<file path="config.mk">
export PLATFORM = ihp-sg13g2
export DESIGN_NAME = pong_sound_gen
export DESIGN_NICKNAME = d
export VERILOG_FILES = /design/src/rtl/pong_sound_gen.sv
export SDC_FILE = /design/constraint.sdc
export NUM_CORES = 1
export LEC_CHECK = 0
export BUFFER_PORTS_ARGS = -buffer_cell sg13g2_buf_2
export CAP_MARGIN = 10
export CORE_MARGIN = 20
export CORE_UTILIZATION = 60
export DETAILED_ROUTE_END_ITERATION = 10
export GPL_TIMING_DRIVEN = 0
export PLACE_DENSITY = 0.81
export SYNTH_ARGS = -nofsm -noshare
export SYNTH_HDL_FRONTEND = slang
export SYNTH_SLANG_ARGS = --single-unit
</file>
<file path="constraint.sdc">
create_clock -name clock -period 2.3 [get_ports clock]
set_clock_uncertainty 0.15 [all_clocks]
set_input_delay 0.46 -clock clock [delete_from_list [all_inputs] [get_ports clock]]
set_output_delay 0.46 -clock clock [all_outputs]
set_load 0.005 [all_outputs]
</file>
<file path="src/rtl/pong_sound_gen.sv">
// pong_sound_gen: square-wave blip and point tones for the pong game.
// Optional ROUND_JINGLE_EN adds a third point segment on round changes.
module pong_sound_gen #(
   parameter int HIT_HALF  = 28409,
   parameter int HIT_LEN   = 2500000,
   parameter int PT_HALF_A = 18939,
   parameter int PT_HALF_B = 37878,
   parameter int PT_LEN    = 3750000,
   parameter int CNT_W     = 22
) (
   input  logic       clock,
   input  logic       reset,
   input  logic       hit,
   input  logic [2:0] scoreLeft,
   input  logic [2:0] scoreRight,
   input  logic [1:0] round,
   output logic       speaker,
   output logic       busy
);

   localparam logic [2:0] IDLE     = 3'd0;
   localparam logic [2:0] HIT_TONE = 3'd1;
   localparam logic [2:0] PT_A     = 3'd2;
   localparam logic [2:0] PT_B     = 3'd3;
`ifdef ROUND_JINGLE_EN
   localparam logic [2:0] PT_C     = 3'd4;
`endif

   localparam logic [CNT_W-1:0] HIT_HALF_M1  = CNT_W'(HIT_HALF - 1);
   localparam logic [CNT_W-1:0] HIT_LEN_M1   = CNT_W'(HIT_LEN - 1);
   localparam logic [CNT_W-1:0] PT_HALF_A_M1 = CNT_W'(PT_HALF_A - 1);
   localparam logic [CNT_W-1:0] PT_HALF_B_M1 = CNT_W'(PT_HALF_B - 1);
   localparam logic [CNT_W-1:0] PT_LEN_M1    = CNT_W'(PT_LEN - 1);

   logic [2:0]       state;
   logic [2:0]       next_state;
   logic [CNT_W-1:0] dur;
   logic [CNT_W-1:0] ph;
   logic [CNT_W-1:0] half_m1;
   logic [CNT_W-1:0] len_m1;
   logic             hit_q;
   logic [2:0]       scoreLeft_q;
   logic [2:0]       scoreRight_q;
   logic             hit_rise;
   logic             score_evt;
   logic             pt_evt;

   assign hit_rise  = hit & ~hit_q;
   assign score_evt = (scoreLeft != scoreLeft_q) |
                      (scoreRight != scoreRight_q);
   assign busy      = (state != IDLE);

`ifdef ROUND_JINGLE_EN
   logic [1:0] round_q;
   logic       jingle;
   logic       round_evt;

   assign round_evt = (round != round_q);
   assign pt_evt    = score_evt | round_evt;

   // Remember whether the running point sequence is a round jingle
   always_ff @(posedge clock or posedge reset) begin
      if (reset) begin
         round_q <= 2'd0;
         jingle  <= 1'b0;
      end else begin
         round_q <= round;
         if (pt_evt)
            jingle <= round_evt;
      end
   end
`else
   logic unused_round;

   assign unused_round = ^round;
   assign pt_evt       = score_evt;
`endif

   // Select half-period, duration and successor of the current tone state
   always_comb begin
      half_m1    = HIT_HALF_M1;
      len_m1     = HIT_LEN_M1;
      next_state = IDLE;
      case (state)
         PT_A: begin
            half_m1    = PT_HALF_A_M1;
            len_m1     = PT_LEN_M1;
            next_state = PT_B;
         end
         PT_B: begin
            half_m1    = PT_HALF_B_M1;
            len_m1     = PT_LEN_M1;
`ifdef ROUND_JINGLE_EN
            next_state = jingle ? PT_C : IDLE;
`endif
         end
`ifdef ROUND_JINGLE_EN
         PT_C: begin
            half_m1 = PT_HALF_A_M1;
            len_m1  = PT_LEN_M1;
         end
`endif
         default: ;
      endcase
   end

   // Edge detection, state progression and square-wave generation
   always_ff @(posedge clock or posedge reset) begin
      if (reset) begin
         state        <= IDLE;
         dur          <= '0;
         ph           <= '0;
         speaker      <= 1'b0;
         hit_q        <= 1'b0;
         scoreLeft_q  <= 3'd0;
         scoreRight_q <= 3'd0;
      end else begin
         hit_q        <= hit;
         scoreLeft_q  <= scoreLeft;
         scoreRight_q <= scoreRight;
         if (pt_evt) begin
            state   <= PT_A;
            dur     <= '0;
            ph      <= '0;
            speaker <= 1'b0;
         end else if (hit_rise &&
                      (state == IDLE || state == HIT_TONE)) begin
            state   <= HIT_TONE;
            dur     <= '0;
            ph      <= '0;
            speaker <= 1'b0;
         end else if (state == IDLE) begin
            dur     <= '0;
            ph      <= '0;
            speaker <= 1'b0;
         end else if (dur == len_m1) begin
            state   <= next_state;
            dur     <= '0;
            ph      <= '0;
            speaker <= 1'b0;
         end else begin
            dur <= dur + CNT_W'(1);
            if (ph == half_m1) begin
               ph      <= '0;
               speaker <= ~speaker;
            end else begin
               ph <= ph + CNT_W'(1);
            end
         end
      end
   end

endmodule

</file>
==> flow_summary.ini, run 1 <==
[synth]
synth.distinct_cells = 30
synth.cell_area_um2 = 4990
synth_ff_type = dfrbpq_1
synth_fp_nets = 289
ys_seq_area_share_pct = 53.0
syn_inst = 278
synth_area_leaders = dfrbpq_1, xor2_1, xnor2_1
ys_warn_count = 1
netlist.area_leader.share_pct = 53.0
synth.largest_area_cell = dfrbpq_1
avgSynthCellArea_um2 = 17.9
ys_seq_elements = 54

[detailed_routing]
post_drt_wl_per_cell_um = 23.8
drtAntennaViolNets = 0
wl_metal3_um = 3370
dr_total_vias = 2035
wirelength_um = 7530
drt_iter0_markers = 94
drc = 0
vias_per_cell = 6.44
dr.pass1.iters = 4
wl_metal2_um = 3910
wl_metal4_um = 261

[clock_tree]
tritoncts = done
hold_buffers = 0
clock_sinks = 54
postCtsSetupRepairBufs = 0
cts_made_buffers = 9
clk_latency_ns = 0.23
clkTransAtPathRegs_ns = 0.05
htreeDepth = 3
cts_resized = 0
cts_buffer_depth = 2
cts_root_buf = buf_4

[sta]
rsz0062_at_grt = false
worst_pin_slew_ns = 0.389
fin_crit_ns = 1.94
maxSlewViolCount = 0
finalHoldViolations = 0
fin_crit_sh_pct = 84.5
max_freq_mhz = 515
fin_tns_setup_ns = 0
setup_violations = 0
drv_fanout = 0
timing.slew.headroom_pct = 84.5

[floorplan]
coreArea_um2 = 7890
rows = 23
nWellTaps = 0
die_y_um = 131
die-area_um2 = 17200
io_pins = 13
die_w_um = 131
start_util_pct = 63.3

[run_status]
status = finished clean

[global_route]
grt_pass1_wl_um = 12600
grt_pass1_vias = 2123
grt_max_degree = 9
antenna_found_initial = 0
grt.total_usage_pct = 6.46
overflow = 0

[final_layout]
final_cell_mix = dfrbpq_1, nor2_1, xor2_1
mostFrequentLayoutCell = dfrbpq_1
fin_cells = 316
area_growth_pct = 7.13
fin_nets = 327
antenna_cells = 0
layout-drive-gt1-share_pct = 10.4

[placement]
place_congestion = 0.498
dp_cells = 305
hpwl_um = 5660
port_buffers = 10

[setup_path]
slowest_stage = dfrbpq_1
max_stage_delay_ns = 0.21
startpoint_type = flop
path_common_cell = buf_1
cp.required_ns = 2.26
cp.arrival_ns = 1.91
crit_path_end_kind = flop
critPathBufInv = 6
path_cells = buf_2 -> buf_1 -> nor3_1 -> a22oi_1 -> a21oi_1 -> a21o_1 -> buf_4 -> buf_1 -> buf_4 -> buf_1 -> nor2_1
cpLargestDelayFamily = buffers and inverters
crit_type = reg2reg
crit_fanout = 8

[job]
maxCapViolCount = 0

[min_path]
hp-class = reg2reg

[power]
pwr_density_cell_nw_per_um2 = 307
peakVddDrop_mv = 2.84
p_leak_uw = 0.185
## synthesized netlist by cell type, types with 4 or more instances
| master | count |
|---|---|
| inv_1 | 11 |
| nor2_1 | 36 |
| a21oi_1 | 7 |
| buf_2 | 4 |
| and4_1 | 5 |
| nand4_1 | 17 |
| xor2_1 | 26 |
| nor4_1 | 4 |
| nand3_1 | 13 |
| nand2b_1 | 5 |
| buf_4 | 4 |
| xnor2_1 | 21 |
| a21o_1 | 4 |
| dfrbpq_1 | 54 |
| nor3_1 | 21 |
| and2_1 | 5 |
| a22oi_1 | 5 |
| nand2_1 | 17 |
## cells by family after synthesis
family / Yosys count / synth area share [%]
flip-flops: 54 / 53.0
buffers and inverters: 20 / 3.24
XOR/XNOR: 47 / 13.7
AO/OA/AOI/OAI: 18 / 3.74
AND/OR/NAND/NOR: 139 / 26.3
## layout make-up
cell class / instances / area (um2)
flip-flops and latches: 54 / 2650
fillers: 361 / 2540
multi-input cells: 204 / 2180
repair buffers: 27 / 214
clock buffers: 9 / 131
plain buffers: 9 / 102
inverters: 11 / 59.9
clock inverters: 2 / 10.9
## power breakdown
part           switching [uW]  internal (uW)
combinational            22.6           12.4
clock                     192            147
sequential               2.13           1260
## path summary, 6_finish.rpt
| path | cells after the start | slack [ns] | from | end |
|---|---|---|---|---|
| setup reg to reg | 11 | 0.36 | state[1] | dur[8] |
| max in group asynchronous | 5 | 1.08 | reset | dur[3] |
| hold / removal | 2 | 0.17 | speaker | speaker |
| min in group asynchronous | 4 | 0.56 | reset | ph[21] |
| setup / recovery | 11 | 0.36 | state[1] | dur[8] |
| hold reg to reg | 2 | 0.17 | speaker | speaker |
## tightest hold or removal path, delay by kind of cell, from the launching register on
family	cells	cell delay, ns
DFF	1	0.19
AOI/OAI and AO/OA	2	0.10
## through the flow
step                      utilization (%)  setup slack (ns)  total power, uW  instance area [um2]  hold WS [ns]
after global placement               64.4             0.172             1310                 5080         0.151
final                                67.8             0.357             1640                 5350         0.171
after detailed placement             66.0             0.174             1320                 5200         0.161
after CTS                            67.8             0.351             1650                 5350         0.159
after global routing                 67.8             0.171             1680                 5350         0.142
after floorplan                         -             0.536             1300                 4990         0.131
## metal layers
metal | global-route usage [%] | up-vias | share of wire (%)
Metal5 | 0 | - | 0
Metal4 | 0 | 0 | 3.5
Metal1 | - | 1081 | -
Metal3 | 10.4 | 46 | 45
Metal2 | 16.1 | 908 | 52
## flip-flops by register name, indices dropped and copies added (netlist names)
name	count
state	2
dur	22
scoreRight_q	3
speaker	1
hit_q	1
scoreLeft_q	3
ph	22
(Power assumes the default switching activity.)
==> run 2: changes to the inputs <==
--- a/config.mk
+++ b/config.mk
@@ -5,13 +5,14 @@
 export SDC_FILE = /design/constraint.sdc
 export NUM_CORES = 1
 export LEC_CHECK = 0
+export ABC_AREA = 1
 export BUFFER_PORTS_ARGS = -buffer_cell sg13g2_buf_2
 export CAP_MARGIN = 10
 export CORE_MARGIN = 20
-export CORE_UTILIZATION = 60
+export CORE_UTILIZATION = 54
 export DETAILED_ROUTE_END_ITERATION = 10
 export GPL_TIMING_DRIVEN = 0
-export PLACE_DENSITY = 0.81
+export PLACE_DENSITY = 0.77
 export SYNTH_ARGS = -nofsm -noshare
 export SYNTH_HDL_FRONTEND = slang
 export SYNTH_SLANG_ARGS = --single-unit
==> constraint.sdc (replaced) <==
create_clock -name clock -period 1.6 [get_ports clock]
set_clock_uncertainty 0.15 [all_clocks]
set_input_delay 0.32 -clock clock [delete_from_list [all_inputs] [get_ports clock]]
set_output_delay 0.32 -clock clock [all_outputs]
set_load 0.005 [all_outputs]
==> run 2 against run 1 <==
  * The run now ends with setup timing unresolved
  * Worst setup slack lost 0.43 ns
  * Die area grew 2.8%
  * Core utilization grew 5.7 points
  * Critical path depth shrank 1
  * First-iteration DRC count grew 62%
  * Clock power grew 59%
  * Sequential cell count is the same
  * Total power grew 48%
  * Synthesized cell count grew 6.5%
  * Routed wire length grew 16%
  * Global-route usage grew 0.45 points
  * Sequential power grew 43%
  * Largest power group unchanged
==> flow_summary.ini, run 2 <==
[final_layout]
final_cell_mix = buf_1, dfrbpq_1, inv_1
area_growth_pct = 26.6
multi_input_area_um2 = 1960
antenna_cells = 0
top_regs = dur x22, ph x22
layout-drive-gt1-share_pct = 27.2
seq_area_um2 = 2660
mostFrequentLayoutCell = buf_1
fillers = 344
fin_nets = 410

[clock_tree]
hold_buffers = 0
clkTransAtPathRegs_ns = 0.05
cts_buffer_depth = 2
cts_root_buf = buf_4
clock_sinks = 54
htreeDepth = 3
cts_made_buffers = 9
clk_latency_ns = 0.23
tritoncts = done

[sta]
rsz0062_at_grt = true
hold_ws_ns = 0.0269
timing.slew.headroom_pct = 90.8
fin_crit_ns = 1.67
fin_tns_setup_ns = -0.330
maxSlewViolCount = 0
setup_violations = 10
max_freq_mhz = 598
drv_fanout = 0
worst_pin_slew_ns = 0.231
finalHoldViolations = 0
fin_crit_sh_pct = 105
layout_setup_ws_ns = -0.0733

[placement]
place_congestion = 0.480
port_buffers = 10
hpwl_um = 5270
place_ws_ns = -0.737

[setup_path]
crit_end = dur[20]
slowest_stage = dfrbpq_2
cp.required_ns = 1.57
cp.arrival_ns = 1.65
critPathLaunch = dur[2]
timing.rr.start = dur[2]
r2r.worst_path.cells = 10
reg2reg_to = dur[20]
path_cells = nand3_1 -> nor3_2 -> nand4_1 -> nor3_2 -> nand4_1 -> nor3_2 -> nand3_1 -> buf_1 -> nand2_1 -> a21oi_1
path_common_cell = nor3_2
crit_path_end_kind = flop
worst-r2r-setup-slack_ns = -0.07
startpoint_type = flop
max_stage_delay_ns = 0.20
crit_type = reg2reg
crit_fanout = 3

[synth]
ys_warn_count = 1
ys_seq_area_share_pct = 56.6
syn_inst = 296
synth_area_leaders = dfrbpq_1, nor3_1, nor2_1
synth_fp_nets = 307
synth_ff_type = dfrbpq_1
ys_seq_elements = 54
netlist.area_leader.share_pct = 56.6
synth.distinct_cells = 25
synth.largest_area_cell = dfrbpq_1
yosysMostFrequentCell = dfrbpq_1
ys_top_cells_by_count = dfrbpq_1, inv_1, nor2_1, nor3_1, nand2_1
avgSynthCellArea_um2 = 15.8
synth.cell_area_um2 = 4670

[floorplan]
nWellTaps = 0
die_w_um = 133
rows = 23
start_util_pct = 58.0
die-area_um2 = 17700
coreArea_um2 = 8050
die_y_um = 133
io_pins = 13

[power]
p_leak_uw = 0.167
peakVddDrop_mv = 2.85
pwr_density_cell_nw_per_um2 = 410

[global_route]
grt_pass1_vias = 2395
antenna_found_initial = 0
grt_pass1_wl_um = 14000
grt.total_usage_pct = 6.90
grt_max_degree = 9
overflow = 0

[detailed_routing]
post_drt_wl_per_cell_um = 21.5
wl_metal3_um = 3350
wl_metal2_um = 4760
vias_per_cell = 5.92
drc = 0
drt_iter0_markers = 152
dr.pass1.iters = 4
dr_total_vias = 2391
drtAntennaViolNets = 0
wirelength_um = 8700
wl_metal4_um = 588

[run_status]
status = complete, but fails checks
violations = setup timing

[min_path]
hp-class = in2reg

[job]
maxCapViolCount = 0
## run 2: cells by family after synthesis
logic type      synth area share, %
xor+xnor                       1.86
simple gates                   29.9
flops                          56.6
compound gates                 5.35
buf+inv                        6.33
## run 2: where the power goes
group          switching, uW  internal (uW)
Combinational           38.6           24.3
Clock                    293            246
Sequential              3.63           1820
## run 2: layout make-up
cell class | count | share of cell area, %
Clock inverter | 2 | 0.184
Clock buffer | 14 | 2.82
Buffer | 2 | 0.521
Timing Repair Buffer | 92 | 12.8
Sequential cell | 54 | 45.0
Inverter | 51 | 5.49
Multi-Input combinational cell | 189 | 33.1
## run 2: layer usage
layer   track usage (%)  share of wire [%]  up-vias
Metal1                -                  -     1225
Metal2             18.4                 55     1070
Metal3             9.79                 38       94
Metal4            0.616                6.8        2
Metal5                0              0.046        -
## run 2: worst min path at each step
stage / startpoint / to / slack (ns) / cells after the start
floorplan: dur[0] / dur[0] / 0.1 / 1
global placement: dur[0] / dur[0] / 0.11 / 1
detailed placement: dur[0] / dur[0] / 0.11 / 1
CTS: hit / hit_q / 0.02 / 1
global route: scoreLeft[1] / scoreLeft_q[1] / -0.0002 / 1
finish: hit / hit_q / 0.03 / 1
## run 2: what timing repair did
action                     4_1_cts  5_1_grt
resized for setup               38       39
setup buffers                   57       27
setup endpoints to repair       39       35
hold endpoints to repair         0        0
pin swaps                       24       24
## run 2: metrics by stage
stage / area [um2] / instances / util (%) / power [uW]
after global routing: 5920 / 404 / 73.5 / 2490
after CTS: 5640 / 388 / 70.1 / 2440
after floorplan: 4750 / 296 / - / 1880
final: 5920 / 404 / 73.5 / 2430
after detailed placement: 4930 / 318 / 61.2 / 1900
after global placement: 4840 / 306 / 60.1 / 1900
## run 2: worst max-delay path, delay by kind of cell, from the launching register on
family / cells / cell delay [ns]
buffers and inverters: 1 / 0.10
flip-flops: 1 / 0.20
AO/OA/AOI/OAI: 1 / 0.03
AND/OR/NAND/NOR: 8 / 1.07
==> run 3: changes to the inputs <==
--- a/config.mk
+++ b/config.mk
@@ -9,10 +9,9 @@
 export BUFFER_PORTS_ARGS = -buffer_cell sg13g2_buf_2
 export CAP_MARGIN = 10
 export CORE_MARGIN = 20
-export CORE_UTILIZATION = 54
+export CORE_UTILIZATION = 40
 export DETAILED_ROUTE_END_ITERATION = 10
 export GPL_TIMING_DRIVEN = 0
-export PLACE_DENSITY = 0.77
 export SYNTH_ARGS = -nofsm -noshare
 export SYNTH_HDL_FRONTEND = slang
 export SYNTH_SLANG_ARGS = --single-unit
==> run 3 against run 2 <==
  * The run still ends with setup timing unresolved
  * Combinational power up 26%
  * Core utilization fell by 19 points
  * Sequential power about the same
  * First-iteration DRC count fell by 20%
  * Clock-buffer cell count fell by 1
  * Routed wire length down 7.5%
  * Fmax is 0.90% lower
  * Worst setup slack got worse by 0.015 ns
  * Sequential share of layout area is 0.13 points lower
  * Register-to-register slack got worse by 0.02 ns
  * Largest cell class unchanged
  * Largest power group unchanged
==> flow_summary.ini, run 3 (synthesis gave the netlist of run 2 again) <==
[detailed_routing]
drtAntennaViolNets = 0
dr.pass1.iters = 4
dr_total_vias = 2215
drt_iter0_markers = 122
wl_metal2_um = 4480
highest_layer = Metal4
drc = 0
wl_metal4_um = 172
post_drt_wl_per_cell_um = 20.6
wirelength_um = 8050
wl_metal3_um = 3390
vias_per_cell = 5.66

[setup_path]
crit_type = reg2reg
cp.arrival_ns = 1.66
cp.required_ns = 1.57
crit_path_end_kind = flop
crit_fanout = 5
startpoint_type = flop

[sta]
maxSlewViolCount = 0
finalHoldViolations = 0
setup_violations = 8
drv_fanout = 0
hold_ws_ns = 0.0281
worst_pin_slew_ns = 0.242
fin_tns_setup_ns = -0.462
max_freq_mhz = 592
layout_setup_ws_ns = -0.0884
fin_crit_ns = 1.69
timing.slew.headroom_pct = 90.4
rsz0062_at_grt = true
fin_crit_sh_pct = 106

[run_status]
status = complete, but fails checks
violations = setup timing

[final_layout]
seq_area_um2 = 2660
fillers = 616
antenna_cells = 0
area_growth_pct = 26.9
layout-drive-gt1-share_pct = 25.8
final_cell_mix = buf_1, inv_1, dfrbpq_1
mostFrequentLayoutCell = buf_1
finalCoreUtilization_pct = 54.1
multi_input_area_um2 = 1970
top_regs = dur x22, ph x22
fin_nets = 398

[global_route]
overflow = 0
grt_max_degree = 9
antenna_found_initial = 0
grt_pass1_wl_um = 13200
grt.total_usage_pct = 5.23
grt_pass1_vias = 2205

[power]
pwr_density_cell_nw_per_um2 = 410
p_leak_uw = 0.342
peakVddDrop_mv = 5.77

[floorplan]
rows = 27
start_util_pct = 42.6
coreArea_um2 = 11000
nWellTaps = 0
io_pins = 13
die-area_um2 = 21900
die_w_um = 148
die_y_um = 148

[clock_tree]
htreeDepth = 3
tritoncts = done
cts_buffer_depth = 2
cts_root_buf = buf_4
cts_made_buffers = 9
clk_latency_ns = 0.24
clkTransAtPathRegs_ns = 0.05
clock_sinks = 54

[placement]
place_congestion = 0.486
port_buffers = 10
hpwl_um = 5320

[job]
maxCapViolCount = 0

[min_path]
hp-class = in2reg
-- run 3: cell types whose count changed in the layout (fill, tap and decap cells not counted), sizes merged --
cell	delta
buf	-19
dlygate4sd3	+6
-- run 3: area by class of cell --
type	instances	area share (%)
plain buffers	2	0.795
clock buffers	13	2.69
clock inverters	2	0.184
inverters	51	5.17
multi-input cells	189	33.2
flip-flops and latches	54	44.9
repair buffers	80	13.1
-- run 3: where the power goes --
part / internal (uW) / switching (uW)
registers: 1820 / 3.45
logic: 37.5 / 42.0
clock network: 239 / 292
-- run 3: metal layers --
| layer | GRT usage [%] | vias up |
|---|---|---|
| Metal1 | - | 1204 |
| Metal2 | 13.8 | 976 |
| Metal3 | 7.90 | 35 |
| Metal4 | 0 | 0 |
| Metal5 | 0 | - |
-- run 3: final timing paths --
check / from / end / slack, ns / cells past startpoint
max: dur[1] / dur[21] / -0.09 / 10
min: scoreRight[0] / scoreRight_q[0] / 0.03 / 1
max reg2reg: dur[1] / dur[21] / -0.09 / 10
min reg2reg: ph[18] / ph[18] / 0.14 / 2
max in group asynchronous: reset / state[0] / 0.47 / 5
min in group asynchronous: reset / state[1] / 0.26 / 3
-- run 3: repair_timing --
action	in CTS	in global routing
setup buffers	34	26
pin swaps	17	26
endpoints found under the hold margin	0	6
setup endpoints to repair	38	39
hold buffers	0	6
resized for setup	22	47
-- run 3: critical path, stage by stage (launching register included) --
cell and delay [ns]:
dfrbpq_2 0.20, nand3_1 0.12, nor3_2 0.12, nand4_1 0.19
nor3_2 0.15, nand4_1 0.11, buf_2 0.11, nor3_2 0.14
nand3_1 0.13, nand2_1 0.06, nor2b_2 0.10
-- run 3: per-stage QoR --
step	cell area, um2	power [uW]	setup slack [ns]	instances
3_5_place_dp	4930	1910	-0.711	318
3_3_place_gp	4840	1900	-0.458	306
2_1_floorplan	4750	1880	-0.0931	296
4_1_cts	5420	2430	-0.166	365
6_report	5930	2430	-0.0884	391
5_1_grt	5930	2510	-0.222	391
